`config.mk`:
```
export PLATFORM = asap7
export DESIGN_NAME = cdb_arbiter_flat
export DESIGN_NICKNAME = d
export VERILOG_FILES = /design/src/rtl/cdb_arbiter_if.sv /design/src/rtl/cdb_arbiter.sv /design/src/flat_wrapper.sv
export SDC_FILE = /design/constraint.sdc
export NUM_CORES = 1
export LEC_CHECK = 0
export BUFFER_PORTS_ARGS = -buffer_cell BUFx2_ASAP7_75t_R
export CELL_PAD_IN_SITES_DETAIL_PLACEMENT = 2
export CELL_PAD_IN_SITES_GLOBAL_PLACEMENT = 2
export CORE_MARGIN = 1.2
export CORE_UTILIZATION = 43
export CORNER = TC
export DETAILED_ROUTE_END_ITERATION = 6
export PLACE_DENSITY_LB_ADDON = 0.1
export SLEW_MARGIN = 20
export SYNTH_ARGS = -nofsm -noshare
export SYNTH_HDL_FRONTEND = slang
export SYNTH_SLANG_ARGS = --single-unit
```
`constraint.sdc`:
```
# times in ps, capacitances in fF
create_clock -name clk -period 1150 [get_ports clk]
set_input_delay 115 -clock clk [delete_from_list [all_inputs] [get_ports clk]]
set_output_delay 115 -clock clk [all_outputs]
set_load 5 [all_outputs]
```
`src/rtl/cdb_arbiter_if.sv`:
```
// cdb_arbiter_if: FU completion handshake plus CDB broadcast bundle.
interface cdb_arbiter_if #(parameter int N_FU = 5, parameter int TAG_W = 6, parameter int XLEN = 32);
  logic [N_FU-1:0]       fu_valid;
  logic [N_FU-1:0]       fu_ready;
  logic [N_FU*TAG_W-1:0] fu_tag;
  logic [N_FU*XLEN-1:0]  fu_value;
  logic                  cdb_valid;
  logic [TAG_W-1:0]      cdb_tag;
  logic [XLEN-1:0]       cdb_value;
  logic [2:0]            cdb_fu;
  modport master (output fu_valid, fu_tag, fu_value, input fu_ready, cdb_valid, cdb_tag, cdb_value, cdb_fu);
  modport slave (input fu_valid, fu_tag, fu_value, output fu_ready, cdb_valid, cdb_tag, cdb_value, cdb_fu);
endinterface

```
`src/rtl/cdb_arbiter.sv`:
```
// cdb_arbiter: per-FU completion FIFOs with round-robin grant onto a registered common data bus.
module cdb_arbiter #(
  parameter int N_FU      = 5,
  parameter int TAG_W     = 6,
  parameter int XLEN      = 32,
  parameter int BUF_DEPTH = 2
) (
  input  logic          clk,
  input  logic          rst_n,
  input  logic          squash_i,
  cdb_arbiter_if.slave  bus
);
  localparam int PW = $clog2(BUF_DEPTH);
  localparam int CW = $clog2(BUF_DEPTH + 1);
  localparam int EW = TAG_W + XLEN;
  logic [CW-1:0]    cnt_q [N_FU];
  logic [CW-1:0]    cnt_d [N_FU];
  logic [PW-1:0]    wp_q [N_FU];
  logic [PW-1:0]    wp_d [N_FU];
  logic [PW-1:0]    rp_q [N_FU];
  logic [PW-1:0]    rp_d [N_FU];
  logic [EW-1:0]    mem_q [N_FU][BUF_DEPTH];
  logic [N_FU-1:0]  rdy, push, pop;
  logic [2:0]       rr_q, rr_d, win, j;
  logic             gnt;
  logic [EW-1:0]    head;
  logic             cv_q, cv_d;
  logic [TAG_W-1:0] ct_q, ct_d;
  logic [XLEN-1:0]  cval_q, cval_d;
  logic [2:0]       cf_q, cf_d;
  // first non-empty FIFO at or above rr_q, wrapping
  always_comb begin
    gnt = 1'b0;
    win = '0;
    j   = '0;
    for (int k = 0; k < N_FU; k++) begin
      j = 3'((32'(rr_q) + k) % N_FU);
      if (!gnt && cnt_q[j] != '0) begin
        gnt = 1'b1;
        win = j;
      end
    end
  end
  // ready comes from registered count only, so no path from the grant back to the FUs
  always_comb begin
    rdy  = '0;
    push = '0;
    pop  = '0;
    for (int i = 0; i < N_FU; i++) begin
      rdy[i]   = cnt_q[i] < CW'(BUF_DEPTH);
      push[i]  = bus.fu_valid[i] && rdy[i] && !squash_i;
      pop[i]   = gnt && !squash_i && win == 3'(i);
      cnt_d[i] = squash_i ? '0 : cnt_q[i] + CW'(push[i]) - CW'(pop[i]);
      wp_d[i]  = squash_i ? '0 : wp_q[i] + PW'(push[i]);
      rp_d[i]  = squash_i ? '0 : rp_q[i] + PW'(pop[i]);
    end
  end
  assign head   = mem_q[win][rp_q[win]];
  assign cv_d   = gnt && !squash_i;
  assign ct_d   = cv_d ? head[EW-1:XLEN] : ct_q;
  assign cval_d = cv_d ? head[XLEN-1:0] : cval_q;
  assign cf_d   = cv_d ? win : cf_q;
  assign rr_d   = cv_d ? 3'((32'(win) + 1) % N_FU) : rr_q;
  always_ff @(posedge clk or negedge rst_n) begin
    if (!rst_n) begin
      cnt_q  <= '{default: '0};
      wp_q   <= '{default: '0};
      rp_q   <= '{default: '0};
      rr_q   <= '0;
      cv_q   <= 1'b0;
      ct_q   <= '0;
      cval_q <= '0;
      cf_q   <= '0;
    end else begin
      cnt_q  <= cnt_d;
      wp_q   <= wp_d;
      rp_q   <= rp_d;
      rr_q   <= rr_d;
      cv_q   <= cv_d;
      ct_q   <= ct_d;
      cval_q <= cval_d;
      cf_q   <= cf_d;
    end
  end
  always_ff @(posedge clk) begin
    for (int i = 0; i < N_FU; i++)
      if (push[i]) mem_q[i][wp_q[i]] <= {bus.fu_tag[i*TAG_W +: TAG_W], bus.fu_value[i*XLEN +: XLEN]};
  end
  assign bus.fu_ready  = rdy;
  assign bus.cdb_valid = cv_q;
  assign bus.cdb_tag   = ct_q;
  assign bus.cdb_value = cval_q;
  assign bus.cdb_fu    = cf_q;
endmodule
```
`src/flat_wrapper.sv`:
```
// flat-port wrapper written by rule: the top's interface ports become plain ports
module cdb_arbiter_flat 
#(
  parameter int N_FU      = 5,
  parameter int TAG_W     = 6,
  parameter int XLEN      = 32,
  parameter int BUF_DEPTH = 2
)
  (clk, rst_n, squash_i, bus_fu_valid, bus_fu_tag, bus_fu_value, bus_fu_ready, bus_cdb_valid, bus_cdb_tag, bus_cdb_value, bus_cdb_fu);
  cdb_arbiter_if #(.N_FU(N_FU), .TAG_W(TAG_W), .XLEN(XLEN)) bus_i ();
  input  logic clk;
  input  logic rst_n;
  input  logic squash_i;
  input wire logic [$bits(bus_i.fu_valid)-1:0] bus_fu_valid;
  input wire logic [$bits(bus_i.fu_tag)-1:0] bus_fu_tag;
  input wire logic [$bits(bus_i.fu_value)-1:0] bus_fu_value;
  output wire logic [$bits(bus_i.fu_ready)-1:0] bus_fu_ready;
  output wire logic [$bits(bus_i.cdb_valid)-1:0] bus_cdb_valid;
  output wire logic [$bits(bus_i.cdb_tag)-1:0] bus_cdb_tag;
  output wire logic [$bits(bus_i.cdb_value)-1:0] bus_cdb_value;
  output wire logic [$bits(bus_i.cdb_fu)-1:0] bus_cdb_fu;
  assign bus_i.fu_valid = bus_fu_valid;
  assign bus_i.fu_tag = bus_fu_tag;
  assign bus_i.fu_value = bus_fu_value;
  assign bus_fu_ready = bus_i.fu_ready;
  assign bus_cdb_valid = bus_i.cdb_valid;
  assign bus_cdb_tag = bus_i.cdb_tag;
  assign bus_cdb_value = bus_i.cdb_value;
  assign bus_cdb_fu = bus_i.cdb_fu;
  cdb_arbiter #(.N_FU(N_FU), .TAG_W(TAG_W), .XLEN(XLEN), .BUF_DEPTH(BUF_DEPTH)) u_core (.clk(clk), .rst_n(rst_n), .squash_i(squash_i), .bus(bus_i));
endmodule
```
==> summary.txt, run 1 <==
Outcome
  • Status: complete, no violations

Route
  • Wl on M2: 3.36 mm
  • DRT Pass-1 Iters: 4
  • Post-route antenna net violation count: 0
  • Routed length on M3: 4.27 mm
  • Vias/cell: 7.96
  • Total length of routed M4 wires: 602 µm
  • Initial DRC Count: 481
  • DRC: 0
  • Vias: 21.3k
  • WL final: 8.44 mm
  • Routed WL per cell: 3.15 µm

Logic synthesis
  • Cell Area, Synth: 300 µm²
  • Cell taking the most area after synthesis: DFFHQNx1
  • Avg Cell Area, Syn: 0.134 µm²
  • Synth Instances: 2,234
  • Largest cells by area after synthesis: DFFHQNx1 (37%), AO21x1 (16%), NOR2x1 (11%)
  • Flops & latches, synth: 445
  • YS warnings: 4
  • Yosys cell types: 45
  • Seq/Total Area, Yosys: 45.2%
  • Share of the synthesized area in the top cell type: 37.0%

Cells and area
  • Cell area after layout: 328 µm²
  • Share of cells above drive strength 1: 19.5%
  • Antenna cell count: 0
  • Final Util: 47.6%
  • Area growth syn-to-layout: 9.58%
  • Final net count: 2,610

STA
  • Final setup viols: 0
  • Worst-margin pin slew: 296 ps
  • Post-route clock period utilization: 80.8%
  • Setup TNS: 0 ps
  • PnR worst setup slack: 221 ps
  • Final hold violation count: 0
  • RSZ-0062 raised after global routing: no
  • Worst Clk Skew: 10.6 ps
  • Final Max Tran Viols: 0
  • Fmax: 1080 MHz
  • Slew headroom: 7.45%
  • Tmin final: 929 ps

Die
  • Die area: 829 µm²
  • IO Count: 245
  • Initial Utilization: 43.4%
  • Chip width: 28.8 µm
  • Core area: 690 µm²
  • Die Ht: 28.8 µm
  • Row cnt: 97

Setup path
  • Crit Path Max Fanout: 39
  • RR Startpoint: u_core.rr_q[0]
  • Arrival @ worst endpoint: 1015 ps
  • R2R setup slack: 221 ps
  • Worst reg2reg endpoint: u_core.bus.cdb_value[19]
  • Worst reg2reg path depth: 14
  • CP endpoint kind: register
  • Required @ worst endpoint: 1236 ps
  • Worst Setup Path Type: reg2reg
  • Crit start category: register

Clock tree
  • Cts repair resizes: 0
  • CTS Buf Count: 26
  • Clock Latency Late Sink: 99 ps
  • CTS tree: built
  • Post-CTS Repair Setup Buffers: 0
  • CTS clk-pin slew, worst paths: 17 ps
  • Hold_buf cts: 0
  • CTS sink cnt: 445
  • H-tree Lvls: 1
  • CTS max path bufs: 3
  • CTS Root Cell: BUFx8

Placed design
  • HPWL after DPL: 5.28 mm
  • Dpl ws: 246 ps
  • Final GP Congestion: 0.544
  • Area after DPL: 315 µm²
  • Port-buffer cells: 244

Global routing
  • Total GRT Usage: 11.8%
  • Vias in the first global route: 20.7k
  • Largest net degree at the start of global routing: 149
  • Grt ovf: 0
  • First-pass GRT wire length: 12.3 mm

Min path
  • Hold Crit Class: in2async

Job
  • Maxcap violations: 0
==> state kept, by name (all words and copies together) (netlist names) <==
| signal | count |
|---|---|
| u_core.rr_q | 3 |
| u_core.cnt_q | 10 |
| u_core.mem_q | 380 |
| u_core.bus.cdb_fu | 3 |
| u_core.rp_q | 5 |
| u_core.bus.cdb_valid | 1 |
| u_core.bus.cdb_tag | 6 |
| u_core.wp_q | 5 |
| u_core.bus.cdb_value | 32 |
==> synthesized netlist by cell type (all sizes together) <==
cell	count
AND5	38
AO21	549
NOR2	388
XOR2	1
DFFHQN	380
AND3	88
TIEHI	1
OA33	1
BUF	185
INV	68
DFFASRHQN	65
OR4	5
OA211	3
OA21	22
OAI22	6
AO211	1
OR2	4
NOR3	1
NAND2	209
XNOR2	17
AND4	16
AOI21	4
OA22	1
OR3	16
OA31	4
AND2	69
AO221	42
OR5	2
AOI211	3
OAI21	5
AO32	1
MAJ	1
AOI221	38
==> through the flow <==
stage,hold slack (ps),std cells
6_report,36.1,2675
5_1_grt,29.5,2675
4_1_cts,29.9,2669
3_5_place_dp,71.4,2621
3_3_place_gp,70.8,2621
2_1_floorplan,68.1,2298
==> metal layers <==
metal	vias up	part of all wire, %	global-route usage, %
M1	7886	-	-
M2	12218	40	27.3
M3	1000	51	25.9
M4	185	7.1	2.05
M5	0	2.4	1.82
M6	0	0	0
M7	-	0	0
==> cell type report <==
cell class	instances	area, µm²
Multi-Input combinational cell	1535	147
Clock inverter	4	0.539
Tie cell	65	2.84
Tap cell	243	7.09
Inverter	68	3.03
Clock buffer	44	10.2
Fill cell	4340	362
Timing Repair Buffer	271	22.4
Sequential cell	445	135
==> cells by family (layout without fill, tap and decap cells) <==
| family | Yosys count | after routing | share of synthesized area [%] |
|---|---|---|---|
| xor gates and xnor gates | 18 | 18 | 0.968 |
| DFF | 445 | 445 | 45.2 |
| other | 1 | 65 | 0.0146 |
| and+or+nand+nor | 836 | 836 | 25.0 |
| AOI/OAI and AO/OA | 680 | 680 | 23.0 |
| adders and majority gates | 1 | 1 | 0.0438 |
| buffers and inverters | 253 | 387 | 5.79 |
==> layout by cell type, fill, tap and decap left out, types with 4 or more instances in the layout <==
cell,synthesis,final
AND2x2,66,66
NAND2x1,207,207
AOI221x1,38,38
OAI22x1,6,6
DFFASRHQNx1,65,65
AO221x1,20,20
NOR2x1,388,388
DFFHQNx1,380,380
OR3x1,16,16
TIEHIx1,1,65
OR2x2,4,4
AND3x1,87,87
OAI21x1,5,5
INVx1,66,65
BUFx2,156,251
BUFx3,20,13
BUFx10,0,4
XNOR2x2,16,16
AOI21x1,4,4
AND4x1,15,15
INVx3,1,4
AND5x1,38,38
OA21x2,22,22
BUFx4f,3,7
AO221x2,22,22
AO21x1,548,546
BUFx6f,6,7
BUFx16f,0,27
OR4x1,5,5
OA31x2,4,4
==> worst max-delay path: stages, from the launching register on <==
cell         delay, ps
DFFASRHQNx1        135
INVx2               73
AO21x1              33
AOI211x1            32
AO221x2             56
AO21x2              39
OR4x1               40
AND4x1              74
BUFx6f              56
NAND2x2             42
AO21x1              30
AO221x2            108
NOR2x1              28
BUFx3               63
AO221x2             57
==> worst max-delay path by stage <==
| stage | from | to | depth (start not counted) |
|---|---|---|---|
| 2_1_floorplan | u_core.cnt_q[7] | u_core.bus.cdb_tag[5] | 15 |
| 3_3_place_gp | u_core.rr_q[1] | u_core.bus.cdb_value[19] | 14 |
| 3_5_place_dp | u_core.rr_q[0] | u_core.bus.cdb_value[17] | 14 |
| 4_1_cts | u_core.rr_q[0] | u_core.bus.cdb_value[14] | 14 |
| 5_1_grt | u_core.rr_q[1] | u_core.bus.cdb_value[14] | 14 |
| 6_report | u_core.rr_q[0] | u_core.bus.cdb_value[19] | 14 |
Power of run 1 is left out: the tool's default activity adds up to more than one toggle a clock period on the data nets, which glitch-free logic cannot reach.
==> run 2, diff against run 1 <==
--- a/config.mk
+++ b/config.mk
@@ -9,7 +9,7 @@
 export CELL_PAD_IN_SITES_DETAIL_PLACEMENT = 2
 export CELL_PAD_IN_SITES_GLOBAL_PLACEMENT = 2
 export CORE_MARGIN = 1.2
-export CORE_UTILIZATION = 43
+export CORE_UTILIZATION = 36
 export CORNER = TC
 export DETAILED_ROUTE_END_ITERATION = 6
 export PLACE_DENSITY_LB_ADDON = 0.1
==> constraint.sdc (replaced) <==
# times in ps, capacitances in fF
create_clock -name clk -period 807 [get_ports clk]
set_input_delay 80.7 -clock clk [delete_from_list [all_inputs] [get_ports clk]]
set_output_delay 80.7 -clock clk [all_outputs]
set_load 5 [all_outputs]
==> run 2 against run 1 <==
  * First-iteration DRC count decreased by 6.4%
  * Die area rose by 18%
  * Register-to-register slack got worse by 140 ps
  * Critical path type unchanged
  * Count of clock-buffer cells in the layout rose by 1
  * Fmax up 28%
  * Final cell count is 6.3% higher
==> summary.txt, run 2 (synthesis gave the netlist of run 1 again) <==
Clock tree
  • CTS Root Cell: BUFx8
  • CTS max path bufs: 3
  • H-tree Lvls: 1
  • CTS clk-pin slew, worst paths: 17 ps
  • Clock Latency Late Sink: 100 ps
  • CTS sink cnt: 445
  • Post-CTS Repair Setup Buffers: 0
  • CTS Buf Count: 27
  • CTS tree: built

Die
  • IO Count: 245
  • Die Ht: 31.3 µm
  • Row cnt: 106
  • Core area: 824 µm²
  • Chip width: 31.3 µm
  • Die area: 977 µm²
  • Initial Utilization: 36.4%

Placed design
  • Final GP Congestion: 0.549
  • Port-buffer cells: 244
  • Area after DPL: 318 µm²
  • HPWL after DPL: 5.75 mm

Global routing
  • First-pass GRT wire length: 13.2 mm
  • Grt ovf: 0
  • Total GRT Usage: 11.1%
  • Vias in the first global route: 21.7k
  • Largest net degree at the start of global routing: 90

Job
  • Maxcap violations: 0

Cells and area
  • Fillers: 4,976
  • Share of cells above drive strength 1: 24.0%
  • Area occupied by multi-input gates: 147 µm²
  • Antenna cell count: 0
  • Largest register FFs: 380
  • Commonest non-fill, non-tap cells in the layout: AO21x1 (546), NOR2x1 (388), BUFx2 (385)
  • Area growth syn-to-layout: 13.1%
  • Commonest non-fill, non-tap cell in the layout: AO21x1
  • Final net count: 2,756
  • Reg area: 135 µm²
  • Cell area after layout: 339 µm²

STA
  • Final hold violation count: 0
  • Final setup viols: 0
  • Final Max Tran Viols: 0
  • Fmax: 1380 MHz
  • Slew headroom: 25.7%
  • Setup TNS: 0 ps
  • RSZ-0062 raised after global routing: no
  • Tmin final: 723 ps
  • Post-route clock period utilization: 89.6%
  • Worst-margin pin slew: 238 ps
  • Worst Clk Skew: 10.0 ps

Route
  • Initial DRC Count: 450
  • DRT Pass-1 Iters: 4
  • WL final: 9.23 mm
  • Vias: 22.2k
  • Vias/cell: 7.80
  • Post-route antenna net violation count: 0
  • DRC: 0
  • Routed WL per cell: 3.25 µm

Setup path
  • Worst stage delay on the critical path: 123 ps
  • Required @ worst endpoint: 881 ps
  • Crit start category: register
  • Slowest-stage cell, CP: DFFASRHQNx1
  • Arrival @ worst endpoint: 797 ps
  • Worst Setup Path Type: reg2reg
  • CP endpoint kind: register
  • Worst path most repeated cell: AO221x2
  • Crit-path cells: INVx3, AND3x2, AO21x1, AO221x2, AO211x2, OR5x1, AND4x1, NAND2x2, AO21x1, AO221x2, BUFx3, AND5x1, AO221x2
  • Worst reg2reg path depth: 13
  • Crit Path Max Fanout: 38

Outcome
  • Status: complete, no violations

Min path
  • Worst hold stages: 2
  • Hold Crit Class: in2reg
## run 2: cell count changes in the layout (fill, tap and decap cells not counted)
cell       before  now
BUFx3          13   25
INVx4           0    2
BUFx8           3    6
CKINVDCx8       1    0
BUFx16f        27   24
INVx3           4    2
BUFx24          3    1
BUFx4f          7    4
INVx5           0    1
BUFx6f          7   11
BUFx2         251  385
BUFx10          4    5
## run 2: worst max-delay path: cells and delay by family, from the launching register on
| kind | cells | cell delay (ps) |
|---|---|---|
| and+or+nand+nor | 5 | 258 |
| AOI/OAI and AO/OA | 6 | 184 |
| DFF | 1 | 123 |
| buffers and inverters | 2 | 116 |
## run 2: worst paths after layout
check	startpoint	end	slack, ps
max	u_core.rr_q[2]	u_core.bus.cdb_value[24]	84
min	bus_fu_value[11]	u_core.mem_q[0][49]	6
max reg2reg	u_core.rr_q[2]	u_core.bus.cdb_value[24]	84
min reg2reg	u_core.mem_q[1][26]	u_core.mem_q[1][26]	71
max in group asynchronous	rst_n	u_core.bus.cdb_value[28]	644
min in group asynchronous	rst_n	u_core.bus.cdb_value[7]	16
## run 2: metrics by stage
| step | utilization [%] | instances | worst slack (ps) | hold slack (ps) |
|---|---|---|---|---|
| 2_1_floorplan | - | 2298 | 263 | 59.5 |
| 3_3_place_gp | 38.5 | 2659 | 97.1 | 70.8 |
| 3_5_place_dp | 38.5 | 2659 | 94.3 | 70.9 |
| 4_1_cts | 41.0 | 2824 | 88.2 | 0.00105 |
| 5_1_grt | 41.1 | 2844 | 56.4 | -0.175 |
| 6_report | 41.1 | 2844 | 84.1 | 5.94 |
## run 2: routing by layer
layer | routed length [µm] | vias to the layer above | track usage, %
M7 | 0 | - | 0
M6 | 0 | 0 | 0
M5 | 228 | 0 | 1.72
M4 | 528 | 200 | 1.76
M3 | 4630 | 972 | 24.2
M2 | 3840 | 12825 | 25.8
M1 | - | 8178 | -
## run 2: final cells by class
| cell class | instances | share of cell area, % |
|---|---|---|
| multi-input combinational | 1535 | 43.3 |
| sequential | 445 | 40.0 |
| timing repair buffer | 416 | 9.29 |
| clock buffer | 45 | 3.26 |
| tap | 266 | 2.29 |
| inverter | 68 | 0.895 |
| tie | 65 | 0.839 |
| clock inverter | 4 | 0.103 |
## run 2: timing repair
item	CTS	global route
endpoints found under the hold margin	221	35
resized for setup	0	0
hold buffers	116	20
Power of run 2 is left out for the same reason.
==> run 3, diff against run 2 <==
--- a/config.mk
+++ b/config.mk
@@ -6,11 +6,12 @@
 export NUM_CORES = 1
 export LEC_CHECK = 0
 export BUFFER_PORTS_ARGS = -buffer_cell BUFx2_ASAP7_75t_R
-export CELL_PAD_IN_SITES_DETAIL_PLACEMENT = 2
+export CELL_PAD_IN_SITES_DETAIL_PLACEMENT = 1
 export CELL_PAD_IN_SITES_GLOBAL_PLACEMENT = 2
 export CORE_MARGIN = 1.2
 export CORE_UTILIZATION = 36
 export CORNER = TC
+export CTS_BUF_LIST = BUFx16f_ASAP7_75t_R
 export DETAILED_ROUTE_END_ITERATION = 6
 export PLACE_DENSITY_LB_ADDON = 0.1
 export SLEW_MARGIN = 20
==> run 3 against run 2 <==
  * First-iteration DRC count is 6.4% lower
  * Global-route usage is 0.42 points lower
  * Final cell count is 4.7% lower
  * Count of clock-buffer cells in the layout is 16 lower
  * Register-to-register slack worse by 10 ps
  * Critical path depth stayed put
  * Fmax is 1.4% lower
  * Setup slack worse by 10 ps
  * Clock skew is 1.0 ps lower
  * Sequential share of layout area is 1.2 points higher
  * Via count is 3.8% lower
  * Core utilization is 1.2 points lower
  * Critical endpoint is now u_core.bus.cdb_value[3]
  * Highest routed layer unchanged
==> summary.txt, run 3 (synthesis gave the netlist of run 1 again) <==
Route
  • Routed WL per cell: 3.29 µm
  • DRC: 0
  • Wl on M2: 3.63 mm
  • DRT Pass-1 Iters: 3
  • Initial DRC Count: 421
  • Post-route antenna net violation count: 0
  • WL final: 8.92 mm
  • Routed length on M3: 4.37 mm
  • Vias/cell: 7.88
  • Vias: 21.3k
  • Total length of routed M4 wires: 662 µm

Setup path
  • Crit start category: register
  • RR Startpoint: u_core.rr_q[2]
  • Worst Setup Path Type: reg2reg
  • CP endpoint kind: register
  • Arrival @ worst endpoint: 793 ps
  • R2R setup slack: 74 ps
  • Worst reg2reg endpoint: u_core.bus.cdb_value[3]
  • Crit Path Max Fanout: 67
  • Worst reg2reg path depth: 13
  • Required @ worst endpoint: 867 ps

STA
  • Tmin final: 733 ps
  • Fmax: 1360 MHz
  • Slew headroom: 22.2%
  • Final Max Tran Viols: 0
  • Setup TNS: 0 ps
  • Worst Clk Skew: 9.04 ps
  • RSZ-0062 raised after global routing: no
  • Worst-margin pin slew: 249 ps
  • Final setup viols: 0
  • Final hold violation count: 0
  • Post-route clock period utilization: 90.8%

Cells and area
  • Final net count: 2,621
  • Antenna cell count: 0
  • Share of cells above drive strength 1: 19.8%
  • Area growth syn-to-layout: 9.68%
  • Largest register FFs: 380
  • Commonest non-fill, non-tap cell in the layout: AO21x1
  • Commonest non-fill, non-tap cells in the layout: AO21x1 (546), NOR2x1 (388), DFFHQNx1 (380)

Global routing
  • Vias in the first global route: 20.0k
  • Grt ovf: 0
  • Total GRT Usage: 10.7%
  • Largest net degree at the start of global routing: 90
  • First-pass GRT wire length: 12.6 mm

Clock tree
  • Cts repair resizes: 0
  • CTS sink cnt: 445
  • CTS max path bufs: 3
  • CTS clk-pin slew, worst paths: 16 ps
  • CTS Root Cell: BUFx16f
  • Clock Latency Late Sink: 81 ps
  • Post-CTS Repair Setup Buffers: 0
  • H-tree Lvls: 1
  • CTS Buf Count: 27
  • CTS tree: built
  • Hold_buf cts: 0

Placed design
  • HPWL after DPL: 5.56 mm
  • Port-buffer cells: 244
  • Final GP Congestion: 0.549

Min path
  • Hold Crit Class: in2async

Die
  • Die Ht: 31.3 µm
  • Initial Utilization: 36.4%
  • Core area: 824 µm²
  • Row cnt: 106
  • Chip width: 31.3 µm
  • Die area: 977 µm²
  • IO Count: 245

Outcome
  • Status: complete, no violations

Job
  • Maxcap violations: 0
[run 3: cell types whose count changed in the layout (fill, tap and decap cells not counted)]
cell	previous run	this run
BUFx4f	4	0
INVx2	2	10
BUFx2	385	244
BUFx8	6	0
INVx1	65	66
INVx3	2	9
INVx5	1	0
BUFx16f	24	29
INVx4	2	0
BUFx10	5	0
INVx6	0	3
[run 3: final cells by class]
type,count,area (µm²)
Fill cell,4863,495
Multi-Input combinational cell,1535,147
Sequential cell,445,135
Timing Repair Buffer,281,22.0
Clock buffer,29,9.30
Tap cell,266,7.76
Inverter,68,3.03
Tie cell,65,2.84
Clock inverter,20,1.44
[run 3: metal layers]
layer / track usage, % / vias to the layer above / share of wire (%)
M7: 0 / - / 0
M6: 0 / 0 / 0
M5: 1.93 / 0 / 2.8
M4: 2.29 / 195 / 7.4
M3: 22.6 / 1034 / 49
M2: 24.8 / 12204 / 41
M1: - / 7909 / -
[run 3: worst max path at each step]
stage,startpoint,end,slack (ps),cells past startpoint
floorplan,u_core.cnt_q[7],u_core.bus.cdb_tag[5],263,15
global placement,u_core.rr_q[2],u_core.bus.cdb_value[17],97,13
detailed placement,u_core.rr_q[2],u_core.bus.cdb_tag[5],92,13
global route,u_core.rr_q[2],u_core.bus.cdb_value[17],60,13
CTS,u_core.rr_q[2],u_core.bus.cdb_tag[5],89,13
finish,u_core.rr_q[2],u_core.bus.cdb_value[3],74,13
[run 3: critical path, cell delays in order (launching register included)]
cell and delay [ps]:
DFFASRHQNx1 120, INVx3 53, AND3x2 49, AO21x1 25, AO221x2 39, AO211x2 37, OR5x1 23, AND4x1 93
NAND2x2 28, BUFx6f 31, NAND2x1 39, AO21x1 31, AND5x1 43, AO221x1 22
[run 3: per-stage QoR]
step	instances	cell area (µm²)	util (%)	hold WS, ps	setup slack [ps]
floorplan	2298	302	-	59.5	263
global placement	2659	318	38.5	70.8	97.1
detailed placement	2659	318	38.5	70.5	91.6
CTS	2708	328	39.9	11.4	89.1
global route	2709	329	39.9	14.4	59.9
finish	2709	329	39.9	18.5	74.0
Power of run 3 is left out for the same reason.
